--- config.mk ---
export PLATFORM = asap7
export DESIGN_NAME = fetch_bundle_queue_flat
export DESIGN_NICKNAME = d
export VERILOG_FILES = /design/src/rtl/fetch_bundle_queue_if.sv /design/src/rtl/fetch_bundle_queue.sv /design/src/flat_wrapper.sv
export SDC_FILE = /design/constraint.sdc
export NUM_CORES = 2
export LEC_CHECK = 0
export BUFFER_PORTS_ARGS = -buffer_cell BUFx2_ASAP7_75t_R
export CAP_MARGIN = 20
export CELL_PAD_IN_SITES_DETAIL_PLACEMENT = 0
export CELL_PAD_IN_SITES_GLOBAL_PLACEMENT = 2
export CORE_MARGIN = 1.2
export CORE_UTILIZATION = 39
export CORNER = BC
export CTS_CLUSTER_SIZE = 8
export DETAILED_ROUTE_END_ITERATION = 8
export PLACE_DENSITY = 0.87
export SETUP_SLACK_MARGIN = 5.0
export SLEW_MARGIN = 25
export SYNTH_ARGS = -nofsm -noshare
export SYNTH_HDL_FRONTEND = slang
export SYNTH_SLANG_ARGS = --single-unit
--- constraint.sdc ---
# times in ps, capacitances in fF
create_clock -name clk -period 550 [get_ports clk]
set_clock_uncertainty 15 [all_clocks]
set_input_delay 110 -clock clk [delete_from_list [all_inputs] [get_ports clk]]
set_output_delay 110 -clock clk [all_outputs]
set_load 0.5 [all_outputs]
--- src/rtl/fetch_bundle_queue_if.sv ---
// fetch_bundle_queue_if: imem, redirect and issue-side signals of fetch_bundle_queue.
// FETCH_QUEUE_PERF_EN adds the perf counter outputs.
interface fetch_bundle_queue_if #(
   parameter int FETCH_WIDTH = 8,
   parameter int DEPTH       = 4
);
   localparam int CW = $clog2(FETCH_WIDTH+1);
   localparam int QW = $clog2(DEPTH+1);
   logic [31:0]                  o_imem_addr;
   logic [FETCH_WIDTH-1:0][31:0] i_imem_data;
   logic                         i_redirect_valid;
   logic [31:0]                  i_redirect_pc;
   logic                         o_out_valid;
   logic [31:0]                  o_out_pc;
   logic [FETCH_WIDTH-1:0][31:0] o_out_instr;
   logic [CW-1:0]                o_out_count;
   logic [CW-1:0]                i_consume_count;
   logic                         o_consume_error;
   logic [QW-1:0]                o_queue_count;
`ifdef FETCH_QUEUE_PERF_EN
   logic [31:0]                  o_perf_full_cycles;
   logic [31:0]                  o_perf_flush_count;
   modport slave (
      output o_imem_addr, o_out_valid, o_out_pc, o_out_instr, o_out_count, o_consume_error, o_queue_count,
             o_perf_full_cycles, o_perf_flush_count,
      input  i_imem_data, i_redirect_valid, i_redirect_pc, i_consume_count
   );
   modport master (
      input  o_imem_addr, o_out_valid, o_out_pc, o_out_instr, o_out_count, o_consume_error, o_queue_count,
             o_perf_full_cycles, o_perf_flush_count,
      output i_imem_data, i_redirect_valid, i_redirect_pc, i_consume_count
   );
`else
   modport slave (
      output o_imem_addr, o_out_valid, o_out_pc, o_out_instr, o_out_count, o_consume_error, o_queue_count,
      input  i_imem_data, i_redirect_valid, i_redirect_pc, i_consume_count
   );
   modport master (
      input  o_imem_addr, o_out_valid, o_out_pc, o_out_instr, o_out_count, o_consume_error, o_queue_count,
      output i_imem_data, i_redirect_valid, i_redirect_pc, i_consume_count
   );
`endif
endinterface

--- src/rtl/fetch_bundle_queue.sv ---
// fetch_bundle_queue: imem fetch buffer presenting bundles aligned at the oldest unconsumed instruction.
// FETCH_QUEUE_PERF_EN adds saturating full-stall and flush counters.
module fetch_bundle_queue #(
   parameter int          FETCH_WIDTH = 8,
   parameter int          DEPTH       = 4,
   parameter logic [31:0] START_PC    = 32'h0000_3000
) (
   input logic                 clk,
   input logic                 reset,
   fetch_bundle_queue_if.slave bus
);
   localparam int CW = $clog2(FETCH_WIDTH+1);
   localparam int QW = $clog2(DEPTH+1);
   localparam int OW = $clog2(FETCH_WIDTH);
   localparam int AW = $clog2(DEPTH);
   typedef enum logic {RUN, FLUSH} state_t;
   state_t                       r_state, w_state_nxt;
   logic [31:0]                  r_fetch_pc, r_req_pc;
   logic                         r_pend, r_epoch, r_req_epoch, r_err;
   logic [AW-1:0]                r_wp, r_rp;
   logic [QW-1:0]                r_cnt;
   logic [OW-1:0]                r_off;
   logic [FETCH_WIDTH-1:0][31:0] r_data [DEPTH];
   logic [31:0]                  r_pc [DEPTH];
   logic                         w_redir, w_valid, w_room, w_issue, w_push, w_pop;
   logic [CW-1:0]                w_avail, w_eff, w_sum;
   assign w_redir = bus.i_redirect_valid;
   assign w_valid = r_cnt != '0;
   assign w_room  = (r_cnt + QW'(r_pend)) < QW'(DEPTH);
   assign w_avail = w_valid ? CW'(FETCH_WIDTH) - CW'(r_off) : '0;
   assign w_eff   = bus.i_consume_count > w_avail ? w_avail : bus.i_consume_count;
   assign w_sum   = CW'(r_off) + w_eff;
   assign w_pop   = w_valid && w_sum == CW'(FETCH_WIDTH);
   // responses issued before a redirect carry the old epoch and are dropped
   assign w_push  = r_pend && r_req_epoch == r_epoch;
   assign bus.o_imem_addr     = r_fetch_pc;
   assign bus.o_out_valid     = w_valid;
   assign bus.o_out_count     = w_avail;
   assign bus.o_out_pc        = w_valid ? r_pc[r_rp] + 32'({r_off, 2'b00}) : '0;
   assign bus.o_out_instr     = w_valid ? r_data[r_rp] >> {r_off, 5'd0} : '0;
   assign bus.o_consume_error = r_err;
   assign bus.o_queue_count   = r_cnt;
   always_ff @(posedge clk or posedge reset)
      if (reset) r_state <= RUN;
      else r_state <= w_state_nxt;
   always_comb begin
      w_state_nxt = w_redir ? FLUSH : RUN;
      w_issue = !w_redir && (r_state == FLUSH || w_room);
   end
   always_ff @(posedge clk)
      if (w_push) begin
         r_data[r_wp] <= bus.i_imem_data;
         r_pc[r_wp]   <= r_req_pc;
      end
   always_ff @(posedge clk or posedge reset)
      if (reset) begin
         r_fetch_pc  <= START_PC;
         r_req_pc    <= '0;
         r_pend      <= 1'b0;
         r_epoch     <= 1'b0;
         r_req_epoch <= 1'b0;
         r_err       <= 1'b0;
         r_wp        <= '0;
         r_rp        <= '0;
         r_cnt       <= '0;
         r_off       <= '0;
      end else if (w_redir) begin
         r_fetch_pc <= {bus.i_redirect_pc[31:2], 2'b00};
         r_pend     <= 1'b0;
         r_epoch    <= ~r_epoch;
         r_wp       <= '0;
         r_rp       <= '0;
         r_cnt      <= '0;
         r_off      <= '0;
      end else begin
         r_pend <= w_issue;
         if (w_issue) begin
            r_fetch_pc  <= r_fetch_pc + 32'(4*FETCH_WIDTH);
            r_req_pc    <= r_fetch_pc;
            r_req_epoch <= r_epoch;
         end
         if (w_push) r_wp <= r_wp + AW'(1);
         if (w_pop) begin
            r_rp  <= r_rp + AW'(1);
            r_off <= '0;
         end else r_off <= OW'(w_sum);
         r_cnt <= r_cnt + QW'(w_push) - QW'(w_pop);
         if (bus.i_consume_count > w_avail) r_err <= 1'b1;
      end
`ifdef FETCH_QUEUE_PERF_EN
   logic [31:0] r_full, r_flush;
   always_ff @(posedge clk or posedge reset)
      if (reset) begin
         r_full  <= '0;
         r_flush <= '0;
      end else begin
         if (!w_redir && !w_issue && r_full != '1) r_full <= r_full + 32'd1;
         if (w_redir && r_flush != '1) r_flush <= r_flush + 32'd1;
      end
   assign bus.o_perf_full_cycles = r_full;
   assign bus.o_perf_flush_count = r_flush;
`endif
endmodule

--- src/flat_wrapper.sv ---
// flat-port wrapper written by rule: the top's interface ports become plain ports
module fetch_bundle_queue_flat 
#(
   parameter int          FETCH_WIDTH = 8,
   parameter int          DEPTH       = 4,
   parameter logic [31:0] START_PC    = 32'h0000_3000
)
  (clk, reset, bus_o_imem_addr, bus_o_out_valid, bus_o_out_pc, bus_o_out_instr, bus_o_out_count, bus_o_consume_error, bus_o_queue_count, bus_i_imem_data, bus_i_redirect_valid, bus_i_redirect_pc, bus_i_consume_count);
  fetch_bundle_queue_if #(.FETCH_WIDTH(FETCH_WIDTH), .DEPTH(DEPTH)) bus_i ();
  input logic clk;
  input logic reset;
  output wire logic [$bits(bus_i.o_imem_addr)-1:0] bus_o_imem_addr;
  output wire logic [$bits(bus_i.o_out_valid)-1:0] bus_o_out_valid;
  output wire logic [$bits(bus_i.o_out_pc)-1:0] bus_o_out_pc;
  output wire logic [$bits(bus_i.o_out_instr)-1:0] bus_o_out_instr;
  output wire logic [$bits(bus_i.o_out_count)-1:0] bus_o_out_count;
  output wire logic [$bits(bus_i.o_consume_error)-1:0] bus_o_consume_error;
  output wire logic [$bits(bus_i.o_queue_count)-1:0] bus_o_queue_count;
  input wire logic [$bits(bus_i.i_imem_data)-1:0] bus_i_imem_data;
  input wire logic [$bits(bus_i.i_redirect_valid)-1:0] bus_i_redirect_valid;
  input wire logic [$bits(bus_i.i_redirect_pc)-1:0] bus_i_redirect_pc;
  input wire logic [$bits(bus_i.i_consume_count)-1:0] bus_i_consume_count;
  assign bus_o_imem_addr = bus_i.o_imem_addr;
  assign bus_o_out_valid = bus_i.o_out_valid;
  assign bus_o_out_pc = bus_i.o_out_pc;
  assign bus_o_out_instr = bus_i.o_out_instr;
  assign bus_o_out_count = bus_i.o_out_count;
  assign bus_o_consume_error = bus_i.o_consume_error;
  assign bus_o_queue_count = bus_i.o_queue_count;
  assign bus_i.i_imem_data = bus_i_imem_data;
  assign bus_i.i_redirect_valid = bus_i_redirect_valid;
  assign bus_i.i_redirect_pc = bus_i_redirect_pc;
  assign bus_i.i_consume_count = bus_i_consume_count;
  fetch_bundle_queue #(.FETCH_WIDTH(FETCH_WIDTH), .DEPTH(DEPTH), .START_PC(START_PC)) u_core (.clk(clk), .reset(reset), .bus(bus_i));
endmodule
--- asap7_excerpts/config.mk ---
# Excerpt of asap7/config.mk
# A value set with ?= is a default, which the design's own settings replace.
export DONT_USE_CELLS          = *x1p*_ASAP7* *xp*_ASAP7*
export DONT_USE_CELLS          += SDF* ICG*
export IO_PLACER_H             ?= M4
export IO_PLACER_V             ?= M5
export PLACE_DENSITY ?= 0.60
export MIN_ROUTING_LAYER       ?= M2
export MIN_CLK_ROUTING_LAYER   ?= M4
export MAX_ROUTING_LAYER       ?= M7
--- asap7_excerpts/tech.lef ---
# Excerpt of asap7/lef/asap7_tech_1x_201209.lef
LAYER M1
  TYPE ROUTING ;
  DIRECTION VERTICAL ;
  PITCH 0.036 ;
  WIDTH 0.018 ;
END M1
LAYER M2
  TYPE ROUTING ;
  DIRECTION HORIZONTAL ;
  WIDTH 0.018 ;
  PITCH 0.045 0.036 ;
END M2
LAYER M3
  TYPE ROUTING ;
  DIRECTION VERTICAL ;
  PITCH 0.036 ;
  WIDTH 0.018 ;
END M3
LAYER M4
  TYPE ROUTING ;
  DIRECTION HORIZONTAL ;
  PITCH 0.048 ;
  WIDTH 0.024 ;
END M4
LAYER M5
  TYPE ROUTING ;
  DIRECTION VERTICAL ;
  PITCH 0.048 ;
  WIDTH 0.024 ;
END M5
LAYER M6
  TYPE ROUTING ;
  DIRECTION HORIZONTAL ;
  PITCH 0.064 ;
  WIDTH 0.032 ;
END M6
LAYER M7
  TYPE ROUTING ;
  DIRECTION VERTICAL ;
  PITCH 0.064 ;
  WIDTH 0.032 ;
  TYPE ROUTING ;
  DIRECTION VERTICAL ;
END M7
# Excerpt of asap7/lef/asap7sc7p5t_28_R_1x_220121a.lef
SITE asap7sc7p5t
  CLASS CORE ;
  SIZE 0.054 BY 0.270 ;
END asap7sc7p5t
--- asap7_excerpts/setRC.tcl ---
# Excerpt of asap7/setRC.tcl
# kohm/um and fF/um, for estimates until the routed wires are extracted.
set_layer_rc -layer M2 -resistance 4.62311E-02 -capacitance 1.84542E-01
set_layer_rc -layer M3 -resistance 3.63251E-02 -capacitance 1.53955E-01
set_layer_rc -layer M4 -resistance 2.03083E-02 -capacitance 1.89434E-01
set_layer_rc -layer M5 -resistance 1.93005E-02 -capacitance 1.71593E-01
set_layer_rc -layer M6 -resistance 1.18619E-02 -capacitance 1.76146E-01
set_layer_rc -layer M7 -resistance 1.25311E-02 -capacitance 1.47030E-01
set_wire_rc -signal -resistance 3.23151E-02 -capacitance 1.73323E-01
set_wire_rc -clock -resistance 5.13971E-02 -capacitance 1.44549E-01
--- asap7_excerpts/cells.lib ---
/* Excerpt of the cell library that the flow read, with its values unchanged. It holds, for a
   selection of cell families, the type with the most total area after synthesis. Some cells of the
   worst setup path after synthesis are included. Some of that path's arcs have their delay table,
   with only the index points near the path's slews and loads. The other tables are samples, cut to
   their first index points. Units and nominal conditions, the same in each file, are given once.
   Other cells, attributes and tables are omitted. */
/* asap7/lib/NLDM/asap7sc7p5t_AO_RVT_FF_nldm_211120.lib.gz */
library (asap7sc7p5t_AO_RVT_FF_nldm_211120) {
  delay_model : table_lookup;
  capacitive_load_unit (1,ff);
  leakage_power_unit : "1pW";
  time_unit : "1ps";
  voltage_unit : "1V";
  nom_temperature : 0;
  nom_voltage : 0.77;
  operating_conditions (PVT_0P77V_0C) {
    process : 1;
    temperature : 0;
    voltage : 0.77;
  }
  power_lut_template (power_template_7x7_x1) {
    variable_1 : input_transition_time;
    variable_2 : total_output_net_capacitance;
  }
  cell (AO21x1_ASAP7_75t_R) {
    area : 0.08748;
    leakage_power () {
      value : 82.0151;
    }
    pin (Y) {
      direction : output;
      function : "(A1 * A2) + (B)";
      internal_power () {
        related_pin : "B";
        when : "(!A1 * !A2)";
        rise_power (power_template_7x7_x1) {
          index_1 ("5, 10, 20");
          index_2 ("0.72, 1.44, 2.88");
          values ( \
            "0.124563, 0.130423, 0.135505", \
            "0.118582, 0.123404, 0.128664", \
            "0.11508, 0.119451, 0.125006" \
          );
        }
      }
    }
    pin (A1) {
      direction : input;
      capacitance : 0.620008;
      rise_capacitance : 0.620008;
      fall_capacitance : 0.611597;
    }
    pin (A2) {
      direction : input;
      capacitance : 0.634173;
      rise_capacitance : 0.634173;
      fall_capacitance : 0.634001;
    }
    pin (B) {
      direction : input;
      capacitance : 0.634463;
      rise_capacitance : 0.626818;
      fall_capacitance : 0.634463;
    }
  }
}
/* asap7/lib/NLDM/asap7sc7p5t_INVBUF_RVT_FF_nldm_220122.lib.gz */
library (asap7sc7p5t_INVBUF_RVT_FF_nldm_211120) {
  lu_table_template (delay_template_7x7_x1) {
    variable_1 : input_net_transition;
    variable_2 : total_output_net_capacitance;
  }
  cell (BUFx2_ASAP7_75t_R) {
    area : 0.0729;
    pin (Y) {
      direction : output;
      function : "A";
      timing () {
        related_pin : "A";
        timing_sense : positive_unate;
        timing_type : combinational;
        cell_rise (delay_template_7x7_x1) {
          index_1 ("10, 20, 40");
          index_2 ("1.44, 2.88, 5.76, 11.52");
          values ( \
            "14.375, 16.6819, 20.7855, 28.5441", \
            "17.1077, 19.4002, 23.4934, 31.2509", \
            "20.8177, 23.184, 27.2907, 35.1222" \
          );
        }
      }
    }
    pin (A) {
      direction : input;
      capacitance : 0.577042;
      rise_capacitance : 0.577042;
      fall_capacitance : 0.576706;
    }
  }
}
/* asap7/lib/NLDM/asap7sc7p5t_OA_RVT_FF_nldm_211120.lib.gz */
library (asap7sc7p5t_OA_RVT_FF_nldm_211120) {
  lu_table_template (delay_template_7x7_x1) {
    variable_1 : input_net_transition;
    variable_2 : total_output_net_capacitance;
  }
  cell (OAI21x1_ASAP7_75t_R) {
    area : 0.11664;
    pin (Y) {
      direction : output;
      function : "(!A1 * !A2) + (!B)";
      timing () {
        related_pin : "A1";
        timing_sense : negative_unate;
        timing_type : combinational;
        cell_rise (delay_template_7x7_x1) {
          index_1 ("20, 40, 80");
          index_2 ("0.72, 1.44, 2.88");
          values ( \
            "11.6419, 13.9745, 17.9575", \
            "15.0582, 18.0923, 23.2044", \
            "19.9028, 23.8258, 30.5066" \
          );
        }
      }
    }
    pin (A1) {
      direction : input;
      capacitance : 1.23921;
      rise_capacitance : 1.23921;
      fall_capacitance : 1.22492;
    }
    pin (A2) {
      direction : input;
      capacitance : 1.07892;
      rise_capacitance : 1.07761;
      fall_capacitance : 1.07892;
    }
    pin (B) {
      direction : input;
      capacitance : 1.37889;
      rise_capacitance : 1.37827;
      fall_capacitance : 1.37889;
    }
  }
}
/* asap7/lib/NLDM/asap7sc7p5t_SIMPLE_RVT_FF_nldm_211120.lib.gz */
library (asap7sc7p5t_SIMPLE_RVT_FF_nldm_250407) {
  lu_table_template (delay_template_7x7) {
    variable_1 : input_net_transition;
    variable_2 : total_output_net_capacitance;
  }
  cell (AND2x2_ASAP7_75t_R) {
    area : 0.08748;
    cell_leakage_power : 91.3895;
    leakage_power () {
      value : 91.3895;
    }
    pin (Y) {
      direction : output;
      function : "(A * B)";
    }
    pin (A) {
      direction : input;
      capacitance : 0.565527;
      rise_capacitance : 0.565527;
      fall_capacitance : 0.554236;
    }
    pin (B) {
      direction : input;
      capacitance : 0.577011;
      rise_capacitance : 0.576139;
      fall_capacitance : 0.577011;
    }
  }
  cell (AND3x1_ASAP7_75t_R) {
    area : 0.08748;
    pin (Y) {
      direction : output;
      function : "(A * B * C)";
      timing () {
        related_pin : "C";
        timing_sense : positive_unate;
        timing_type : combinational;
        cell_rise (delay_template_7x7) {
          index_1 ("20, 40");
          index_2 ("1.44, 2.88, 5.76");
          values ( \
            "21.6116, 26.0782, 34.0846", \
            "23.4116, 27.9541, 36.0842" \
          );
        }
      }
    }
    pin (A) {
      direction : input;
      capacitance : 0.653322;
      rise_capacitance : 0.652422;
      fall_capacitance : 0.653322;
    }
    pin (B) {
      direction : input;
      capacitance : 0.612447;
      rise_capacitance : 0.612447;
      fall_capacitance : 0.601276;
    }
    pin (C) {
      direction : input;
      capacitance : 0.645417;
      rise_capacitance : 0.645417;
      fall_capacitance : 0.633478;
    }
  }
}
/* asap7/lib/NLDM/asap7sc7p5t_SEQ_RVT_FF_nldm_220123.lib */
library (asap7sc7p5t_SEQ_RVT_FF_nldm_220123) {
  lu_table_template (delay_template_7x7) {
    variable_1 : input_net_transition;
    variable_2 : total_output_net_capacitance;
  }
  power_lut_template (passive_power_template_7x1) {
    variable_1 : input_transition_time;
  }
  cell (DFFASRHQNx1_ASAP7_75t_R) {
    area : 0.37908;
    pin (QN) {
      direction : output;
      function : "IQN";
      timing () {
        related_pin : "CLK";
        timing_sense : non_unate;
        timing_type : rising_edge;
        cell_rise (delay_template_7x7) {
          index_1 ("5, 10, 20");
          index_2 ("0.72, 1.44");
          values ( \
            "36.9439, 40.4758", \
            "38.459, 42.001", \
            "41.1668, 44.7092" \
          );
        }
      }
    }
    pin (CLK) {
      direction : input;
      capacitance : 0.503152;
      rise_capacitance : 0.503152;
      fall_capacitance : 0.502958;
    }
    pin (D) {
      direction : input;
      capacitance : 0.623429;
      rise_capacitance : 0.623429;
      fall_capacitance : 0.620511;
    }
    pin (RESETN) {
      direction : input;
      capacitance : 0.802909;
      rise_capacitance : 0.802909;
      fall_capacitance : 0.800303;
    }
    pin (SETN) {
      direction : input;
      capacitance : 1.16446;
      rise_capacitance : 1.16211;
      fall_capacitance : 1.16446;
    }
    ff (IQN,IQNN) {
      clear : "!SETN";
      clocked_on : "CLK";
      next_state : "!D";
      preset : "!RESETN";
    }
  }
  cell (DFFHQNx1_ASAP7_75t_R) {
    area : 0.2916;
    leakage_power () {
      value : 150.698;
    }
    pin (QN) {
      direction : output;
      function : "IQN";
    }
    pin (CLK) {
      direction : input;
      capacitance : 0.52201;
      rise_capacitance : 0.517449;
      fall_capacitance : 0.52201;
      internal_power () {
        when : "(!D * !QN)";
        fall_power (passive_power_template_7x1) {
          index_1 ("5, 10, 20");
          values ( \
            "0.729938, 0.724046, 0.718802" \
          );
        }
      }
    }
    pin (D) {
      direction : input;
      capacitance : 0.62135;
      rise_capacitance : 0.62135;
      fall_capacitance : 0.619256;
    }
    ff (IQN,IQNN) {
      clocked_on : "CLK";
      next_state : "!D";
    }
  }
}
== Cells and area after synthesis, for the excerpt's cell types ==
Cells by type
  DFFHQNx1: count 1144, area of all instances 333.590 µm²
  AO21x1: count 1414, area of all instances 123.697 µm²
  AND2x2: count 821, area of all instances 71.821 µm²
  BUFx2: count 614, area of all instances 44.761 µm²
  DFFASRHQNx1: count 75, area of all instances 28.431 µm²
  AND3x1: count 101, area of all instances 8.835 µm²
  OAI21x1: count 34, area of all instances 3.966 µm²
  types not in the excerpt (28): count 3223, area of all instances 295.464 µm²
  total: count 7426, area of all instances 910.565 µm²

== Slew, load and delay along the worst setup path after synthesis ==
Ideal clock, no wire load.
Launch
  path kind: flip-flop to output port
  clock arrival at the launching flip-flop: 0.0 ps
Arc by arc
  DFFASRHQNx1: arc CLK->QN, edge in and out rise->rise, input slew 0.0 ps, load 0.58 fF, cell delay 34.7 ps, output arrival 34.7 ps
  BUFx2: arc A->Y, edge in and out rise->rise, input slew 12.5 ps, load 5.08 fF, cell delay 20.5 ps, output arrival 55.2 ps
  BUFx2: arc A->Y, edge in and out rise->rise, input slew 18.1 ps, load 8.39 fF, cell delay 26.5 ps, output arrival 81.7 ps
  INVx2: arc A->Y, edge in and out rise->fall, input slew 27.8 ps, load 9.15 fF, cell delay 20.2 ps, output arrival 102.0 ps
  OAI21x1: arc A1->Y, edge in and out fall->rise, input slew 27.4 ps, load 0.63 fF, cell delay 12.6 ps, output arrival 114.6 ps
  AO21x1: arc A2->Y, edge in and out rise->rise, input slew 14.7 ps, load 2.87 fF, cell delay 21.1 ps, output arrival 135.7 ps
  AND3x1: arc B->Y, edge in and out rise->rise, input slew 20.1 ps, load 4.35 fF, cell delay 30.7 ps, output arrival 166.5 ps
  AND3x1: arc C->Y, edge in and out rise->rise, input slew 29.8 ps, load 1.82 fF, cell delay 23.7 ps, output arrival 190.2 ps
  AND4x1: arc B->Y, edge in and out rise->rise, input slew 15.8 ps, load 1.82 fF, cell delay 26.5 ps, output arrival 216.7 ps
  BUFx2: arc A->Y, edge in and out rise->rise, input slew 17.8 ps, load 7.62 fF, cell delay 25.4 ps, output arrival 242.1 ps
  AND4x1: arc B->Y, edge in and out rise->rise, input slew 25.6 ps, load 1.08 fF, cell delay 25.5 ps, output arrival 267.6 ps
  XOR2x2: arc B->Y, edge in and out rise->rise, input slew 12.8 ps, load 0.58 fF, cell delay 24.7 ps, output arrival 292.3 ps
  AND2x2: arc B->Y, edge in and out rise->rise, input slew 6.5 ps, load 0.50 fF, cell delay 13.4 ps, output arrival 305.7 ps
End of the path
  arrival time: 305.7 ps
  required time: 425.0 ps
  path slack: 119.3 ps

==> impl_metrics.sql <==
INSERT INTO impl_metrics (metric_group, metric, value, unit) VALUES
('status', 'outcome', 'complete, but fails checks', ''),
('status', 'violations', 'negative setup slack', ''),
('sta', 'fmax', '1.76', 'GHz'),
('floorplan', 'die_width', '50.7', 'um'),
('layout', 'layout-area-overhead-vs-synth', '17.0', '%'),
('floorplan', 'floorplan.io_pins', '624', ''),
('layout', 'finish.net_count', '8396', ''),
('placed_design', 'place.gp.congestion', '0.617', ''),
('floorplan', 'core_region_area', '2320', 'sq um'),
('grt', 'track_usage', '0.139', ''),
('critical_path', 'critical_path.max_stage_delay', '41', 'ps'),
('synth', 'async_flop_share', '0.0615', ''),
('critical_path', 'critical-path-slowest-cell', 'DFFASRHQNx1_ASAP7_75t_R', ''),
('critical_path', 'crit_chain', 'BUFx6f > BUFx3 > BUFx16f > BUFx12f > OA211x2 > AO21x1 > OA211x2 > AO21x1 > OR2x2 > OA211x2 > BUFx2', ''),
('clock_network', 'tritoncts.num_buffers', '170', ''),
('critical_path', 'worstSetupPathType', 'reg -> out', ''),
('critical_path', 'crit_buf_inv', '5', ''),
('routing', 'detailedRoute.firstPassIterationCount', '4', ''),
('routing', 'detail_route.vias_per_cell', '8.41', ''),
('clock_network', 'insertion_delay', '105', 'ps'),
('pwr', 'power_report.internal_total', '16.7', 'mW'),
('sta', 'rsz0062_at_grt', 'true', ''),
('grt', 'grt_start_max_net_pins', '104', ''),
('clock_network', 'cts_buffer_depth', '3', ''),
('pwr', 'power.switching', '8.94', 'mW'),
('grt', 'grt_pass1_vias', '60853', ''),
('critical_path', 'required', '425', 'ps'),
('floorplan', 'initial_utilization', '0.392', ''),
('job', 'max-cap-violations', '0', ''),
('critical_path', 'arrival', '443', 'ps'),
('sta', 'min_period', '568', 'ps'),
('floorplan', 'rows', '178', ''),
('pwr', 'leak_pwr', '752', 'nW'),
('routing', 'drt-m2-wl', '11300', 'um'),
('routing', 'm3_length', '14100', 'um'),
('routing', 'routed-via-count', '72116', ''),
('sta', 'final.period_utilization', '1.03', ''),
('routing', 'drt_wl_total', '31700', 'um'),
('placed_design', 'hpwlAfterDp', '22300', 'um'),
('clock_network', 'depth_of_the_cts_h_tree', '4', ''),
('layout', 'num_antenna_cells', '0', ''),
('routing', 'remaining_antenna_violation_count_after_routing', '0', ''),
('placed_design', 'portBuffers', '617', ''),
('critical_path', 'worstSetupEndpointType', 'output port', ''),
('critical_path', 'cp-startpoint', 'u_core.r_rp[0]', ''),
('pwr', 'ir_drop', '8.20', 'mV'),
('sta', 'setup_viol_count_final', '33', ''),
('sta', 'final.setup.worst_slack', '-18.5', 'ps'),
('synth', 'postSynthCellCount', '7426', ''),
('critical_path', 'rr_startpoint', 'u_core.bus.o_queue_count[1]', ''),
('clock_network', 'clkSlewWorstSetupHoldPaths', '9', 'ps'),
('layout', 'postLayoutCoreUtil', '0.459', ''),
('sta', 'slew_violations', '0', ''),
('clock_network', 'clk_root_buffer_cell', 'BUFx16f_ASAP7_75t_R', ''),
('synth', 'synth-seq-area-share', '0.398', ''),
('placed_design', 'worst_slack_after_detailed_placement', '60.0', 'ps'),
('sta', 'timing.slew.headroom', '0.247', ''),
('min_path', 'timing.hold.worst.class', 'in -> reg', ''),
('synth', 'synth_area', '911', 'sq um'),
('pwr', 'totalPowerFinal', '25.7', 'mW'),
('synth', 'synth_seq_cells', '1219', ''),
('routing', 'dr_wl_m4', '4530', 'um'),
('critical_path', 'cpMostUsedCell', 'OA211x2_ASAP7_75t_R', ''),
('pwr', 'power_switching_share', '0.348', ''),
('routing', 'wl_per_cell', '3.70', 'um'),
('sta', 'tightestPinTransition', '241', 'ps'),
('min_path', 'hold_path.startpoint', 'bus_i_imem_data[54]', ''),
('clock_network', 'clock_tree_from_tritoncts', 'built', ''),
('sta', 'final_hold_viol_count', '0', ''),
('routing', 'drt_first_iter_violations', '1794', ''),
('layout', 'fin_area', '1060', 'sq um');
## metal layers
layer | share of wire | global-route usage | vias up
M1 | - | - | 26013
M4 | 0.14 | 0.0692 | 765
M6 | 0.0020 | 0.00234 | 6
M3 | 0.44 | 0.259 | 5237
M5 | 0.054 | 0.0489 | 22
M2 | 0.36 | 0.308 | 40073
M7 | 0.00079 | 0.000796 | -
## area by class of cell
type | count | area (sq um)
clock inverter | 15 | 6.97
clock buffer | 187 | 75.8
multi-input combinational | 5052 | 484
timing repair inverter | 1 | 0.0583
tap | 446 | 13.0
timing repair buffer | 1037 | 96.1
inverter | 538 | 23.8
sequential | 1219 | 362
fill | 11481 | 1260
tie | 79 | 3.46
## worst paths after layout
check / endpoint / slack [ps] / cells after the start
setup / recovery: bus_o_out_instr[56] / -18 / 11
hold / removal: u_core.r_data[0][54] / 12 / 2
setup reg to reg: u_core.bus.o_queue_count[2] / 119 / 14
hold reg to reg: u_core.r_pc[1][23] / 20 / 1
max in group asynchronous: u_core.r_off[2] / 379 / 4
min in group asynchronous: u_core.bus.o_imem_addr[11] / 29 / 3
## cells in the final DEF (no fill, tap or decap), types with 13 or more instances in the layout
master,instances
AND3x1_ASAP7_75t_R,92
OAI21x1_ASAP7_75t_R,34
OA211x2_ASAP7_75t_R,519
BUFx2_ASAP7_75t_R,748
AO221x1_ASAP7_75t_R,33
XNOR2x2_ASAP7_75t_R,36
AO22x1_ASAP7_75t_R,111
AO21x2_ASAP7_75t_R,66
OA21x2_ASAP7_75t_R,269
AOI211x1_ASAP7_75t_R,33
NAND2x2_ASAP7_75t_R,13
NOR2x1_ASAP7_75t_R,622
AOI21x1_ASAP7_75t_R,89
AO21x1_ASAP7_75t_R,1348
BUFx6f_ASAP7_75t_R,55
TIEHIx1_ASAP7_75t_R,75
BUFx12f_ASAP7_75t_R,37
BUFx3_ASAP7_75t_R,161
BUFx16f_ASAP7_75t_R,21
DFFASRHQNx1_ASAP7_75t_R,75
AO22x2_ASAP7_75t_R,17
INVx1_ASAP7_75t_R,532
OR2x2_ASAP7_75t_R,189
NAND2x1_ASAP7_75t_R,522
BUFx24_ASAP7_75t_R,170
AND2x2_ASAP7_75t_R,819
DFFHQNx1_ASAP7_75t_R,1144
OR3x1_ASAP7_75t_R,166
## cell families after synthesis
group	synth area share
AND/OR/NAND/NOR	0.238
buffers and inverters	0.0751
other	0.0000961
AO/OA/AOI/OAI	0.279
XOR/XNOR	0.00847
flip-flops	0.398
adder cells (fa/ha/maj)	0.00125
## repair_timing
action	4_1_cts	5_1_grt
setup buffers	29	53
endpoints found under the hold margin	247	0
hold buffers	137	0
pin swaps	32	71
resized for setup	221	119
endpoints found under the setup margin	214	167
gates cloned	18	24
## sequential cells by signal (all words and copies together), names as in the netlist
| register | cells |
|---|---|
| u_core.r_state | 1 |
| u_core.r_rp | 2 |
| u_core.r_off | 3 |
| u_core.r_epoch | 1 |
| u_core.r_wp | 2 |
| u_core.bus.o_consume_error | 1 |
| u_core.r_pend | 1 |
| u_core.r_data | 1024 |
| u_core.bus.o_imem_addr | 30 |
| u_core.r_req_epoch | 1 |
| u_core.r_req_pc | 30 |
| u_core.r_pc | 120 |
| u_core.bus.o_queue_count | 3 |
## power by group through the flow
stage	Combinational, mW	Clock (mW)	Sequential [mW]
6_report	12.8	5.95	6.93
3_5_place_dp	11.9	0	7.02
3_3_place_gp	11.9	0	7.00
4_1_cts	12.4	5.96	6.92
5_1_grt	13.1	6.11	6.99
2_1_floorplan	9.15	0	6.93
## synth_stat cells, drive strengths merged, types with 75 or more instances
cell type  count  area share
AO21        1414        0.14
DFFHQN      1144        0.37
AND2         821       0.079
NOR2         626       0.060
BUF          615       0.049
INV          538       0.026
NAND2        535       0.051
OA211        519       0.066
OA21         269       0.030
OR2          190       0.018
OR3          178       0.017
AO22         128       0.018
AND3         101      0.0097
AOI21         89       0.011
DFFASRHQN     75       0.031
## worst reg2reg max path, stage delays in order, from the launching register on
cell and delay (ps):
DFFASRHQNx1_ASAP7_75t_R 59, AND3x1_ASAP7_75t_R 26, BUFx3_ASAP7_75t_R 25, OA31x2_ASAP7_75t_R 27, OR4x1_ASAP7_75t_R 32, OA21x2_ASAP7_75t_R 24
AO32x1_ASAP7_75t_R 29, OR4x1_ASAP7_75t_R 26, OA211x2_ASAP7_75t_R 35, NAND2x1_ASAP7_75t_R 21, AOI21x1_ASAP7_75t_R 13, FAx1_ASAP7_75t_R 21
XNOR2x2_ASAP7_75t_R 29, XNOR2x2_ASAP7_75t_R 20, AND2x2_ASAP7_75t_R 14
## metrics by stage
stage | TNS (ps) | hold slack, ps
finish | -214 | 11.8
global route | -454 | 8.38
CTS | -124 | 0.150
detailed placement | 0 | 20.1
global placement | 0 | 19.7
floorplan | 0 | 19.0
Note: power is estimated with default switching activity, not from simulation.
